===== src/rtl/alu_pkg.sv =====
// alu_pkg: definitions shared by the ALU result stage and its users.
//   - FLAG_* : bit positions of the ALU status flags inside a 4-bit flag word.
//   - SEL_*  : ALU opcodes, as carried on sel and stored as the result tag.
//   - alu_entry_t : one stored result for the default 32-bit ALU.
//   - pack_flags() : assembles the flag word from the individual ALU flags.
package alu_pkg;

   localparam int unsigned FLAG_COUT = 3;
   localparam int unsigned FLAG_NEG  = 2;
   localparam int unsigned FLAG_ZERO = 1;
   localparam int unsigned FLAG_OVF  = 0;

   localparam logic [3:0] SEL_AND = 4'b0000;
   localparam logic [3:0] SEL_OR  = 4'b0001;
   localparam logic [3:0] SEL_ADD = 4'b0110;
   localparam logic [3:0] SEL_SUB = 4'b0111;

   localparam int unsigned ALU_WIDTH = 32;

   typedef logic [3:0] alu_flags_t;
   typedef logic [3:0] alu_sel_t;

   typedef struct packed {
      logic [ALU_WIDTH-1:0] result;
      alu_flags_t           flags;
      alu_sel_t             sel;
   } alu_entry_t;

   function automatic alu_flags_t pack_flags(input logic cout, input logic neg,
                                             input logic zero, input logic ovf);
      alu_flags_t f;
      f            = '0;
      f[FLAG_COUT] = cout;
      f[FLAG_NEG]  = neg;
      f[FLAG_ZERO] = zero;
      f[FLAG_OVF]  = ovf;
      return f;
   endfunction

endpackage


===== src/rtl/alu_result_stage_if.sv =====
// alu_result_stage_if: ALU-to-stage capture bus and stage-to-consumer result bus.
//   Capture : in_valid, in_ready, Y, Cout, Negative, Zero, Overflow, sel
//   Result  : out_valid, out_ready, out_Y, out_flags ({Cout,Negative,Zero,Overflow}), out_sel
//   master  : the ALU/consumer side; slave : the result stage.
interface alu_result_stage_if #(
   parameter int unsigned WIDTH = 32
);
   logic             in_valid;
   logic             in_ready;
   logic [WIDTH-1:0] Y;
   logic             Cout;
   logic             Negative;
   logic             Zero;
   logic             Overflow;
   logic [3:0]       sel;
   logic             out_valid;
   logic             out_ready;
   logic [WIDTH-1:0] out_Y;
   logic [3:0]       out_flags;
   logic [3:0]       out_sel;

   modport master (
      output in_valid, Y, Cout, Negative, Zero, Overflow, sel, out_ready,
      input  in_ready, out_valid, out_Y, out_flags, out_sel
   );

   modport slave (
      input  in_valid, Y, Cout, Negative, Zero, Overflow, sel, out_ready,
      output in_ready, out_valid, out_Y, out_flags, out_sel
   );
endinterface


===== src/rtl/sync_fifo.sv =====
// sync_fifo: single-clock FIFO with occupancy count.
//   clk, rst  : clock, synchronous active-high reset (empties the FIFO)
//   push_i    : write wdata_i at the tail (ignored when full)
//   pop_i     : drop the head entry (ignored when empty)
//   rdata_o   : head entry (undefined when empty)
//   full_o, empty_o, count_o : occupancy status
module sync_fifo #(
   parameter int unsigned WIDTH = 8,
   parameter int unsigned DEPTH = 4
) (
   input  logic                     clk,
   input  logic                     rst,
   input  logic                     push_i,
   input  logic [WIDTH-1:0]         wdata_i,
   input  logic                     pop_i,
   output logic [WIDTH-1:0]         rdata_o,
   output logic                     full_o,
   output logic                     empty_o,
   output logic [$clog2(DEPTH):0]   count_o
);
   localparam int unsigned PtrW = $clog2(DEPTH);
   localparam int unsigned CntW = PtrW + 1;

   logic [WIDTH-1:0] mem_q [DEPTH];
   logic [PtrW-1:0]  wptr_q, wptr_d;
   logic [PtrW-1:0]  rptr_q, rptr_d;
   logic [CntW-1:0]  count_q, count_d;
   logic             do_push, do_pop;

   assign full_o  = (count_q == CntW'(DEPTH));
   assign empty_o = (count_q == '0);
   assign count_o = count_q;
   assign rdata_o = mem_q[rptr_q];

   always_comb begin
      do_push = push_i && !full_o;
      do_pop  = pop_i && !empty_o;
      wptr_d  = wptr_q;
      rptr_d  = rptr_q;
      count_d = count_q;
      // Pointers are exactly PtrW bits, so DEPTH-1 wraps to 0 for free.
      if (do_push) wptr_d = wptr_q + PtrW'(1);
      if (do_pop)  rptr_d = rptr_q + PtrW'(1);
      if (do_push && !do_pop)      count_d = count_q + CntW'(1);
      else if (do_pop && !do_push) count_d = count_q - CntW'(1);
   end

   always_ff @(posedge clk) begin
      if (rst) begin
         wptr_q  <= '0;
         rptr_q  <= '0;
         count_q <= '0;
      end else begin
         wptr_q  <= wptr_d;
         rptr_q  <= rptr_d;
         count_q <= count_d;
      end
   end

   // Storage needs no reset: it is only observed through a non-empty head.
   always_ff @(posedge clk) begin
      if (!rst && do_push) mem_q[wptr_q] <= wdata_i;
   end

endmodule


===== src/rtl/alu_result_stage.sv =====
// alu_result_stage: registered result FIFO behind the combinational ALU.
//   clk, rst     : clock, synchronous active-high reset
//   bus (slave)  : capture handshake from the ALU and result handshake to the consumer
//   sticky_clr   : clear sticky_flags and ovf_count (a same-cycle push still counts)
//   sticky_flags : OR of flags of all accepted entries since last clear
//   ovf_count    : saturating count of accepted entries with Overflow set
//   count        : FIFO occupancy
module alu_result_stage
   import alu_pkg::*;
#(
   parameter int unsigned WIDTH = 32,
   parameter int unsigned DEPTH = 4
) (
   input  logic                   clk,
   input  logic                   rst,
   alu_result_stage_if.slave      bus,
   input  logic                   sticky_clr,
   output logic [3:0]             sticky_flags,
   output logic [15:0]            ovf_count,
   output logic [$clog2(DEPTH):0] count
);
   typedef struct packed {
      logic [WIDTH-1:0] result;
      alu_flags_t       flags;
      alu_sel_t         sel;
   } entry_t;

   entry_t     wr_entry, rd_entry;
   alu_flags_t in_flags;
   logic       full, empty, push, pop;
   alu_flags_t sticky_q, sticky_d;
   logic [15:0] ovf_q, ovf_d;

   sync_fifo #(
      .WIDTH ($bits(entry_t)),
      .DEPTH (DEPTH)
   ) u_fifo (
      .clk     (clk),
      .rst     (rst),
      .push_i  (push),
      .wdata_i (wr_entry),
      .pop_i   (pop),
      .rdata_o (rd_entry),
      .full_o  (full),
      .empty_o (empty),
      .count_o (count)
   );

   always_comb begin
      in_flags        = pack_flags(bus.Cout, bus.Negative, bus.Zero, bus.Overflow);
      wr_entry.result = bus.Y;
      wr_entry.flags  = in_flags;
      wr_entry.sel    = bus.sel;
      // No pass-through when full: readiness ignores out_ready.
      bus.in_ready    = !rst && !full;
      push            = bus.in_valid && bus.in_ready;
      bus.out_valid   = !empty;
      pop             = bus.out_valid && bus.out_ready;
      bus.out_Y       = empty ? '0 : rd_entry.result;
      bus.out_flags   = empty ? '0 : rd_entry.flags;
      bus.out_sel     = empty ? '0 : rd_entry.sel;
   end

   // Clear first, then merge the same-cycle push so no event is lost.
   always_comb begin
      sticky_d = sticky_clr ? '0 : sticky_q;
      ovf_d    = sticky_clr ? '0 : ovf_q;
      if (push) begin
         sticky_d = sticky_d | in_flags;
         if (in_flags[FLAG_OVF] && (ovf_d != 16'hFFFF)) ovf_d = ovf_d + 16'd1;
      end
   end

   always_ff @(posedge clk) begin
      if (rst) begin
         sticky_q <= '0;
         ovf_q    <= '0;
      end else begin
         sticky_q <= sticky_d;
         ovf_q    <= ovf_d;
      end
   end

   assign sticky_flags = sticky_q;
   assign ovf_count    = ovf_q;

endmodule


===== src/flat_wrapper.sv =====
// flat-port wrapper written by rule: the top's interface ports become plain ports
module alu_result_stage_flat import alu_pkg::*;
#(
   parameter int unsigned WIDTH = 32,
   parameter int unsigned DEPTH = 4
)
  (clk, rst, sticky_clr, sticky_flags, ovf_count, count, bus_in_valid, bus_Y, bus_Cout, bus_Negative, bus_Zero, bus_Overflow, bus_sel, bus_out_ready, bus_in_ready, bus_out_valid, bus_out_Y, bus_out_flags, bus_out_sel);
  alu_result_stage_if #(.WIDTH(WIDTH)) bus_i ();
  input  logic clk;
  input  logic rst;
  input  logic sticky_clr;
  output logic [3:0] sticky_flags;
  output logic [15:0] ovf_count;
  output logic [$clog2(DEPTH):0] count;
  input wire logic [$bits(bus_i.in_valid)-1:0] bus_in_valid;
  input wire logic [$bits(bus_i.Y)-1:0] bus_Y;
  input wire logic [$bits(bus_i.Cout)-1:0] bus_Cout;
  input wire logic [$bits(bus_i.Negative)-1:0] bus_Negative;
  input wire logic [$bits(bus_i.Zero)-1:0] bus_Zero;
  input wire logic [$bits(bus_i.Overflow)-1:0] bus_Overflow;
  input wire logic [$bits(bus_i.sel)-1:0] bus_sel;
  input wire logic [$bits(bus_i.out_ready)-1:0] bus_out_ready;
  output wire logic [$bits(bus_i.in_ready)-1:0] bus_in_ready;
  output wire logic [$bits(bus_i.out_valid)-1:0] bus_out_valid;
  output wire logic [$bits(bus_i.out_Y)-1:0] bus_out_Y;
  output wire logic [$bits(bus_i.out_flags)-1:0] bus_out_flags;
  output wire logic [$bits(bus_i.out_sel)-1:0] bus_out_sel;
  assign bus_i.in_valid = bus_in_valid;
  assign bus_i.Y = bus_Y;
  assign bus_i.Cout = bus_Cout;
  assign bus_i.Negative = bus_Negative;
  assign bus_i.Zero = bus_Zero;
  assign bus_i.Overflow = bus_Overflow;
  assign bus_i.sel = bus_sel;
  assign bus_i.out_ready = bus_out_ready;
  assign bus_in_ready = bus_i.in_ready;
  assign bus_out_valid = bus_i.out_valid;
  assign bus_out_Y = bus_i.out_Y;
  assign bus_out_flags = bus_i.out_flags;
  assign bus_out_sel = bus_i.out_sel;
  alu_result_stage #(.WIDTH(WIDTH), .DEPTH(DEPTH)) u_core (.clk(clk), .rst(rst), .bus(bus_i), .sticky_clr(sticky_clr), .sticky_flags(sticky_flags), .ovf_count(ovf_count), .count(count));
endmodule

===== config.mk =====
export PLATFORM = asap7
export DESIGN_NAME = alu_result_stage_flat
export DESIGN_NICKNAME = d
export VERILOG_FILES = /design/src/rtl/alu_pkg.sv /design/src/rtl/alu_result_stage_if.sv /design/src/rtl/sync_fifo.sv /design/src/rtl/alu_result_stage.sv /design/src/flat_wrapper.sv
export SDC_FILE = /design/constraint.sdc
export NUM_CORES = 1
export LEC_CHECK = 0
export BUFFER_PORTS_ARGS = -buffer_cell BUFx2_ASAP7_75t_R
export CORE_UTILIZATION = 30
export CORNER = WC
export CTS_CLUSTER_SIZE = 14
export DETAILED_ROUTE_END_ITERATION = 10
export SLEW_MARGIN = 20
export SYNTH_ARGS = -nofsm -noshare
export SYNTH_HDL_FRONTEND = slang
export SYNTH_SLANG_ARGS = --single-unit

===== constraint.sdc =====
# times in ps, capacitances in fF
create_clock -name clk -period 560 [get_ports clk]
set_input_delay 28 -clock clk [delete_from_list [all_inputs] [get_ports clk]]
set_output_delay 28 -clock clk [all_outputs]
set_load 1 [all_outputs]

# [Word level (Yosys, flattened, before mapping)]
# Memories as Yosys holds them, arrays and structs flattened. A register that Yosys moved wholly into a read port is not among the register bits.
# Cells that the tools add are included.
[word_totals] regBits=27 ram_bits=160 input_bits=45 out_inout_bits=65 elab_cells=44 mem_count=1
[memory_table] memory="u_core.u_fifo.mem_q" words=4 width=40 rd=1 rd_clocked_by_memory_dff=1 wr=1 line="sync_fifo.sv:24" source="logic [WIDTH-1:0] mem_q [DEPTH];"
[classes] addsub=5 eq_ne=2 n_mux=14 bitwise=1 reduce_logical=16
[ops] operator="two-way mux 16 bit" count=3
[ops] operator="two-way mux 32 bit" count=1
[ops] operator="adder 16 x 1 -> 16 bit (second input constant)" count=1
[ops] operator="two-way mux 4 bit" count=4
[ops] operator="!= test 16 bit (second input constant)" count=1
[ops] operator="logical AND 1 bit" count=9
[ops] operator="two-way mux 3 bit" count=2
[ops] operator="zero test 1 bit" count=5
[ops] operator="adder 2 x 1 -> 2 bit (second input constant)" count=2
[ops] operator="two-way mux 2 bit" count=2
[ops] operator="OR 4 bit" count=1
[ops] operator="adder 3 x 1 -> 3 bit (second input constant)" count=1
[ops] operator="equality test 3 bit (second input constant)" count=1
[ops] operator="zero test 3 bit" count=1
[ops] operator="subtractor 3 x 1 -> 3 bit (second input constant)" count=1
[ops] operator="two-way mux 1 bit" count=2
[ops] operator="nonzero test 2 bit" count=1

# [Longest topological paths before layout]
# Gate-level depths: netlist (run 1).
[logic_depth] word_depth=9 ltp_mapped=9 mapped_depth_nobuf=5

# [Cells and area by module]
# Synthesis (run 1) repeated with hierarchy kept, for this count alone.
[hier_totals] cells_unflattened=1113 hier_area_um2=135.507
[modules_own_cells] mod="sync_fifo" n_inst=1 cells_each=930 area_per_inst_um2=115.240 seq_area_each_um2=49.280
[modules_own_cells] mod="alu_result_stage" n_inst=1 cells_each=183 area_per_inst_um2=20.266 seq_area_each_um2=5.832

# [Worst setup path before layout (run 1)]
# OpenSTA, ideal clock, no wires.
[synth_timing] kind="flip-flop to flip-flop" startpoint="reg u_core.ovf_q[9] (netlist: u_core.ovf_count[9])" endpoint="reg u_core.ovf_q[1] (netlist: u_core.ovf_count[1])" setup_ps=30.0 arrival_ps=402.9 required_ps=530.0 slack_ps=127.1 stages_incl_launch_ff=6 path_buffers=0 synth_period_minus_slack_ps=432.9 path_cell_list="DFFHQNx1 OR5x1 OR3x2 OA211x2 OR4x2 OAI21x1"
[synth_via] elab_chain_cells=5
[synth_rtl] element="start: declaration" line="alu_result_stage.sv:32" source="logic [15:0] ovf_q, ovf_d;"
[synth_rtl] element="start signal: assignment" line="alu_result_stage.sv:80" source="ovf_q <= ovf_d;"
[synth_rtl] element="two-way mux 16 bit" line="alu_result_stage.sv:67" source="ovf_d = sticky_clr ? '0 : ovf_q;"
[synth_rtl] element="!= test 16 bit" line="alu_result_stage.sv:70" source="if (in_flags[FLAG_OVF] && (ovf_d != 16'hFFFF)) ovf_d = ovf_d + 16'd1;"
[synth_rtl] element="logical AND 1 bit" line="alu_result_stage.sv:70"
[synth_rtl] element="two-way mux 16 bit" line="alu_result_stage.sv:70"
[synth_rtl] element="two-way mux 16 bit" line="alu_result_stage.sv:68" source="if (push) begin"
# No other way between the ends.
# A chain may end at the register's enable or synchronous reset.

==> reports/qor.txt, run 1 <==
Worst-path clk slew: 28 ps
Core Area: 422 um2
worst hold path type: in -> reg
gr usage total: 6.30%
M2 Resource Use GR: 14.4%
Tmin final: 551 ps
CTS tree: done
RSZ-0062 raised after global routing: false
sw power: 290 uW
GRT Max-Usage Layer: M2
post-detail-place hpwl: 1560 um
max_cap viols: 0
commonest non-fill, non-tap cell in the layout: BUFx2
crit path DAT: 523 ps
Die Wd: 22.7 um
hold endpoint: u_core.u_fifo.mem_q[1][20]$_DFFE_PP_
H-Tree Depth: 4
Worst R2R Setup Slack: 67 ps
Final Max Tran Viols: 0
Diodes inserted: 0
TritonCTS Buffers: 17
starting density of the core: 30.3%
Crit Reg-Reg Endpoint: u_core.u_fifo.mem_q[3][17]$_DFFE_PP_
reg-to-reg startpoint: u_core.u_fifo.count_o[0]$_SDFFE_PP0P_
initial DRC count: 184
wire per inst: 1.80 um
first-pass GRT wire length: 4110 um
router iterations before antenna repair: 3
Die Area: 513 um2
Sw Share: 27.8%
sequential share of power: 48.4%
net count after synthesis: 1,063
synth top area cells: DFFHQNx1 43%, NOR2x1 12%, AO21x1 11%
synth unique cells: 35
port bufs: 109
Finish-stage setup viols: 0
Seq/Total Area, Yosys: 43.1%
post-DR vias/cell: 6.31
setup TNS: 0 ps
Startpoint Class: flop
# DRC: 0
Worst Tran Pin Value: 220 ps
M4 Use GR: 2.42%
leading area contributor after synthesis: DFFHQNx1
top-level port count: 110
Clock Skew: 8.21 ps
vias in the first global route: 8,499
hold_sp: bus_Y[12]
fraction of layout cells with a size suffix above 1: 40.6%
Cell Area, Synth: 128 um2
row cnt: 76
Int Pwr: 750 uW
total gr overflow: 0
routed wire length: 2600 um
CTS Buffer Depth: 2
hold path cells: 5
Root Buffer: BUFx4
Worst Setup End Kind: primary output
clock share of power: 23.8%
Synth warnings: 1
top-area cell type share of the netlist area: 43.1%
Reg2Reg Depth: 7
Hold Vio Cnt, Final: 0
Setup CP Type: reg -> out
peak supply drop: 0.00202 V
Final ANT Viol Nets: 0
Cells after Synth: 1,018
Clk Latency, worst-skew pair: 134 ps
M3 GRT Util: 12.1%
Fmax: 1.82 GHz
Avg Cell Area, Syn: 0.126 um2
Period Utilization, post-route: 98.4%
clk sink count: 189
vias: 9,111
Comb power frac: 27.9%
Fin Hold WS: 12.1 ps
Power Density: 6700 mW/mm2
Relative slew margins: 31.3%
largest net degree at the start of global routing: 89
worst path required time: 532 ps
nets@finish: 1,324
Area Overhead vs Synth: 21.5%
DIE HEIGHT: 22.7 um
most frequent cells in the layout: 310 x BUFx2, 187 x DFFHQNx1, 171 x NOR2x1
Pleak: 1870 nW
outcome: finished, final reports clean
CP max FO: 88
routability cong.: 0.521
Seq cells post-synth: 189
[worst max path at each step]
| stage | cells past startpoint | to | slack (ps) |
|---|---|---|---|
| 2_1_floorplan | 5 | u_core.ovf_count[1]$_SDFF_PP0_ | 127 |
| 3_3_place_gp | 6 | u_core.u_fifo.mem_q[0][28]$_DFFE_PP_ | 113 |
| 3_5_place_dp | 6 | u_core.u_fifo.mem_q[0][26]$_DFFE_PP_ | 108 |
| 4_1_cts | 4 | bus_out_Y[12] | 7 |
| 5_1_grt | 4 | bus_out_Y[8] | 3 |
| 6_report | 4 | bus_out_Y[9] | 9 |
[logic make-up (layout without fill, tap and decap cells)]
logic type                count (synthesis)  count (layout)  share of synthesized area [%]
AOI/OAI and AO/OA                       311             311                           24.2
DFF                                     189             189                           43.1
and+or+nand+nor                         314             314                           22.1
buffers and inverters                   195             469                           9.53
xor gates and xnor gates                  9               9                           1.13
[sequential cells by signal, indices dropped and copies added (netlist names), named ones only]
name / count
u_core.u_fifo.rptr_q: 2
u_core.u_fifo.count_o: 3
u_core.u_fifo.mem_q: 160
u_core.sticky_flags: 4
u_core.ovf_count: 16
u_core.u_fifo.wptr_q: 2
[power by group through the flow]
stage | clock network [mW] | registers, mW | logic [mW]
5_1_grt | 0.265 | 0.509 | 0.309
3_5_place_dp | 0 | 0.515 | 0.259
3_3_place_gp | 0 | 0.515 | 0.258
2_1_floorplan | 0 | 0.510 | 0.223
4_1_cts | 0.255 | 0.505 | 0.290
6_report | 0.247 | 0.504 | 0.290
[critical path, cell delays in order (launching register included)]
cell	delay [ps]
DFFHQNx3	114
BUFx10	61
OA211x2	90
OA21x2	38
BUFx2	30
[per-layer routing]
| layer | wire (um) | part of all wire (%) |
|---|---|---|
| M7 | 0 | 0 |
| M5 | 74 | 2.8 |
| M2 | 1130 | 44 |
| M3 | 1220 | 47 |
| M4 | 174 | 6.7 |
| M6 | 0 | 0 |
[Yosys cell counts, drive strengths merged]
cell / count
AND2: 12
AND3: 13
AND4: 6
AND5: 2
AO21: 164
AO22: 1
AO32: 4
AOI21: 3
AOI211: 2
AOI22: 1
BUF: 80
DFFHQN: 189
INV: 115
NAND2: 85
NAND3: 2
NOR2: 171
NOR3: 2
OA21: 46
OA211: 87
OAI21: 3
OR2: 5
OR3: 7
OR4: 4
OR5: 5
XNOR2: 9
[per-stage QoR]
step | setup slack, ps | power [mW] | instances | utilization, % | cell area, um2
after floorplan | 127 | 0.733 | 1018 | - | 128
after global placement | 113 | 0.773 | 1218 | 32.0 | 135
after detailed placement | 108 | 0.774 | 1218 | 32.0 | 135
after CTS | 6.89 | 1.05 | 1425 | 36.5 | 154
after global routing | 2.89 | 1.08 | 1444 | 36.8 | 155
final | 9.04 | 1.04 | 1444 | 36.8 | 155
[layout make-up]
| class | instances | area (um2) |
|---|---|---|
| flip-flops and latches | 189 | 55.2 |
| fillers | 2043 | 267 |
| inverters | 115 | 5.06 |
| repair buffers | 322 | 24.1 |
| clock inverters | 11 | 2.23 |
| well taps | 152 | 4.43 |
| multi-input cells | 634 | 60.6 |
| clock buffers | 21 | 3.88 |
[what timing repair did]
action                                  in CTS  in global routing
endpoints found under the setup margin      26                 25
resized for setup                            2                  2
hold buffers                               175                 19
setup buffers                                0                  0
endpoints found under the hold margin      181                 45
pin swaps                                    0                  2
Note: power is estimated with default switching activity, not from simulation.
==> run 2, diff against run 1 <==
RECOVER_POWER = 50   (was not set)
==> run 2 against run 1 <==
- maximum frequency hardly changed
- combinational power hardly changed
- highest routed layer unchanged
- wire length hardly changed
- global-route usage stayed put
- first-iteration DRC count is 0.54% lower
- count of clock-buffer cells in the layout stayed put
- clock skew hardly changed
- sequential share of layout area hardly changed
==> reports/qor.txt, run 2 (same netlist as run 1, synthesis figures left out) <==
row cnt: 76
Sw Share: 27.9%
Root Buffer: BUFx4
Finish-stage setup viols: 0
worst path required time: 532 ps
TritonCTS Buffers: 17
sw power: 290 uW
Pleak: 1860 nW
commonest non-fill, non-tap cell in the layout: BUFx2
cell family with most CP delay: compound AO/OA/AOI/OAI gates
Worst Tran Pin Value: 219 ps
post-DR vias/cell: 6.31
Largest Register: u_core.u_fifo.mem_q
Power Density: 6710 mW/mm2
Period Utilization, post-route: 98.4%
crit path DAT: 523 ps
router iterations before antenna repair: 3
Int Pwr: 750 uW
wire per inst: 1.80 um
Worst path max stage delay: 114 ps
most frequent cells in the layout: 314 x BUFx2, 187 x DFFHQNx1, 171 x NOR2x1
CP max FO: 88
Final Max Tran Viols: 0
Core Area: 422 um2
CTS tree: done
Comb power frac: 27.8%
peak supply drop: 0.00202 V
sequential share of power: 48.4%
DIE HEIGHT: 22.7 um
# DRC: 0
fraction of layout cells with a size suffix above 1: 40.3%
first-pass GRT wire length: 4110 um
outcome: finished, final reports clean
buffers plus inverters on the worst setup path: 2
top-level port count: 110
gr usage total: 6.30%
Fin Hold WS: 12.2 ps
total gr overflow: 0
Area Overhead vs Synth: 21.4%
Hold Vio Cnt, Final: 0
RSZ-0062 raised after global routing: false
Die Area: 513 um2
Fmax: 1.82 GHz
vias: 9,107
Final ANT Viol Nets: 0
vias in the first global route: 8,499
clk sink count: 189
slowest CP cell: DFFHQNx3
Setup CP Type: reg -> out
CTS Buffer Depth: 2
Die Wd: 22.7 um
Clk Latency, worst-skew pair: 134 ps
Startpoint Class: flop
largest net degree at the start of global routing: 89
port bufs: 109
max_cap viols: 0
max reg flops: 160
Worst-path clk slew: 28 ps
Tmin final: 551 ps
H-Tree Depth: 4
nets@finish: 1,324
Clock Skew: 8.22 ps
routability cong.: 0.521
Filler cells: 2,039
starting density of the core: 30.3%
post-detail-place hpwl: 1560 um
Diodes inserted: 0
Worst Setup End Kind: primary output
clock share of power: 23.8%
setup bufs post-CTS: 0
setup TNS: 0 ps
Relative slew margins: 31.5%
routed wire length: 2600 um
critical path, cell by cell: BUFx10 > OA211x2 > OA21x2 > BUFx2
worst hold path type: in -> reg
initial DRC count: 183
## run 2: changes by cell type in the layout (fill, tap and decap cells not counted)
cell,change
AND4x1,+1
AND4x2,-1
BUFx2,+4
BUFx3,-2
BUFx5,-1
BUFx6f,-1
INVx1,+1
INVx2,-1
OR3x1,+1
OR3x2,-1
## run 2: repair_timing
| action | CTS | global route |
|---|---|---|
| resized for setup | 2 | 2 |
| pin swaps | 0 | 2 |
| endpoints found under the setup margin | 26 | 25 |
| hold buffers | 175 | 19 |
| hold endpoints to repair | 181 | 45 |
## run 2: final cells by class
class	instances	area, um2	share of cell area (%)
inverter	115	5.04	3.25
clock inverter	11	2.23	1.44
clock buffer	21	3.88	2.50
multi-input combinational	634	60.6	39.0
timing repair buffer	322	23.9	15.4
sequential	189	55.2	35.5
tap	152	4.43	2.85
## run 2: per-layer routing
layer	vias up	track usage [%]	share of wire, %	wire [um]
M7	-	0	0	0
M4	82	2.42	6.7	173
M1	3867	-	-	-
M6	0	0	0	0
M2	4835	14.4	44	1140
M3	323	12.1	47	1210
M5	0	2.02	2.8	74
## run 2: stage by stage
step | util [%] | power (mW) | area [um2] | setup slack [ps] | cells
after floorplan | - | 0.733 | 128 | 127 | 1018
after global placement | 32.0 | 0.773 | 135 | 113 | 1218
after detailed placement | 32.0 | 0.774 | 135 | 108 | 1218
after CTS | 36.5 | 1.05 | 154 | 6.89 | 1425
after global routing | 36.8 | 1.08 | 155 | 2.89 | 1444
final | 36.8 | 1.04 | 155 | 9.15 | 1444
## run 2: worst paths after layout
check	from	endpoint	slack, ps	depth (start not counted)
setup / recovery	flop	bus_out_Y[9]	9	4
hold / removal	bus_Y[12]	u_core.u_fifo.mem_q[1][20]$_DFFE_PP_	12	5
setup reg to reg	u_core.u_fifo.count_o[0]$_SDFFE_PP0P_	u_core.u_fifo.mem_q[1][10]$_DFFE_PP_	51	7
hold reg to reg	u_core.ovf_count[1]$_SDFF_PP0_	u_core.ovf_count[1]$_SDFF_PP0_	100	2
## run 2: worst reg2reg max path: cells and delay by family (launching register included)
family                 cells  stage delay [ps]
flip-flops                 1              117
AND/OR/NAND/NOR            3              148
AO/OA/AOI/OAI              2              105
buffers and inverters      2              134
## run 2: power groups by stage
| stage | Clock (mW) | Sequential, mW | Combinational [mW] |
|---|---|---|---|
| floorplan | 0 | 0.510 | 0.223 |
| global placement | 0 | 0.515 | 0.258 |
| detailed placement | 0 | 0.515 | 0.259 |
| CTS | 0.255 | 0.505 | 0.290 |
| global route | 0.265 | 0.509 | 0.308 |
| finish | 0.248 | 0.504 | 0.290 |
==> run 3, diff against run 2 <==
clock period = 610 ps   (was 560 ps; I/O delays follow)
==> run 3 against run 2 <==
- via count fell by 1.0%
- highest routed layer unchanged
- wire length is 1.1% lower
- sequential share of layout area grew 0.28 points
==> reports/qor.txt, run 3 (same netlist as run 1, synthesis figures left out) <==
most frequent cells in the layout: 288 x BUFx2, 187 x DFFHQNx1, 171 x NOR2x1
Die Area: 513 um2
Sw Share: 27.0%
setup TNS: 0 ps
Relative slew margins: 12.6%
Worst Tran Pin Value: 280 ps
crit path DAT: 543 ps
Setup CP Type: reg -> out
Int Pwr: 715 uW
largest net degree at the start of global routing: 56
top-level port count: 110
Worst path max stage delay: 168 ps
Hold Vio Cnt, Final: 0
dpl cells: 1,218
Core Area: 422 um2
nets@finish: 1,301
Power Density: 6370 mW/mm2
outcome: finished, final reports clean
Largest Register: u_core.u_fifo.mem_q
Tmin final: 574 ps
Finish-stage setup viols: 0
setup bufs post-CTS: 0
row cnt: 76
CTS tree: done
Clk Latency, worst-skew pair: 129 ps
first-pass GRT wire length: 4130 um
Worst-path clk slew: 28 ps
worst path required time: 580 ps
max reg flops: 160
Clock Skew: 8.06 ps
DIE HEIGHT: 22.7 um
routed wire length: 2570 um
Pleak: 1860 nW
total gr overflow: 0
initial DRC count: 130
max_cap viols: 0
buffers plus inverters on the worst setup path: 2
CTS Buffer Depth: 2
post-detail-place hpwl: 1570 um
# DRC: 0
gr usage total: 6.24%
starting density of the core: 30.3%
sw power: 265 uW
peak supply drop: 0.00198 V
Area Overhead vs Synth: 20.4%
vias: 9,014
sequential share of power: 47.2%
Startpoint Class: flop
Period Utilization, post-route: 94.0%
post-DR vias/cell: 6.34
RSZ-0062 raised after global routing: false
critical path, cell by cell: BUFx6f > NAND2x1 > OA211x2 > OA21x2 > BUFx2
Final ANT Viol Nets: 0
CP max FO: 32
clock share of power: 25.8%
cell family with most CP delay: flip-flops
slowest CP cell: DFFHQNx3
Fmax: 1.74 GHz
commonest non-fill, non-tap cell in the layout: BUFx2
Post-Layout Cell Count: 1,421
port bufs: 109
Diodes inserted: 0
fraction of layout cells with a size suffix above 1: 39.2%
Final Max Tran Viols: 0
Die Wd: 22.7 um
Worst Setup End Kind: primary output
vias in the first global route: 8,597
Comb power frac: 27.0%
routability cong.: 0.526
Root Buffer: BUFx4
clk sink count: 189
worst hold path type: in -> reg
router iterations before antenna repair: 3
TritonCTS Buffers: 17
H-Tree Depth: 4
wire per inst: 1.81 um
run 3: cell types whose count changed in the layout (fill, tap and decap cells not counted), moves of 2 or more:
cell	before	now
CKINVDCx6p67	2	0
BUFx3	4	7
BUFx2	314	288
INVx3	3	1
INVx6	3	1
INVx5	0	3
BUFx24	0	2
run 3: what timing repair did:
item                      4_1_cts  5_1_grt
gates resized for setup         0        0
hold buffers                  171        0
hold endpoints to repair      183        0
run 3: power groups by stage:
stage / clock (mW) / sequential [mW] / combinational, mW
6_report: 0.253 / 0.463 / 0.265
5_1_grt: 0.267 / 0.468 / 0.283
4_1_cts: 0.258 / 0.464 / 0.267
3_5_place_dp: 0 / 0.474 / 0.238
3_3_place_gp: 0 / 0.474 / 0.236
2_1_floorplan: 0 / 0.468 / 0.205
run 3: worst min-delay path, stage by stage:
cell     delay (ps)
BUFx2            23
BUFx2            34
NAND2x1          28
NAND2x1          17
AND3x1           25
run 3: layer usage:
metal	share of wire (%)	wire length, um	global-route usage (%)	up-vias
M7	0	0	0	-
M6	0	0	0	0
M5	2.6	68	1.84	0
M4	6.5	167	2.12	75
M3	47	1200	12.1	309
M2	44	1140	14.4	4809
M1	-	-	-	3821
run 3: area by class of cell:
| cell class | count | area (um2) |
|---|---|---|
| Tap cell | 152 | 4.43 |
| Clock inverter | 9 | 1.78 |
| Multi-Input combinational cell | 634 | 60.6 |
| Inverter | 115 | 5.04 |
| Fill cell | 2031 | 268 |
| Clock buffer | 23 | 4.84 |
| Sequential cell | 189 | 55.2 |
| Timing Repair Buffer | 299 | 22.2 |
run 3: path summary, 6_finish.rpt:
path                            depth (start not counted)  slack [ps]                                  start                                   end
worst max-delay path                                    5          36                                   flop                         bus_out_Y[13]
worst min-delay path                                    5           7                          bus_out_ready                                  flop
worst max register to register                          7          57  u_core.u_fifo.count_o[1]$_SDFFE_PP0P_  u_core.u_fifo.mem_q[1][38]$_DFFE_PP_
worst min register to register                          2          99         u_core.ovf_count[1]$_SDFF_PP0_        u_core.ovf_count[1]$_SDFF_PP0_
run 3: stage by stage:
step	hold WS [ps]	worst slack (ps)	power (mW)	utilization, %	instance area, um2
3_3_place_gp	76.1	143	0.710	32.0	135
6_report	7.30	36.5	0.982	36.5	154
5_1_grt	3.44	6.15	1.02	36.5	154
3_5_place_dp	76.3	135	0.711	32.0	135
2_1_floorplan	43.2	177	0.673	-	128
4_1_cts	0.853	25.5	0.990	36.5	154
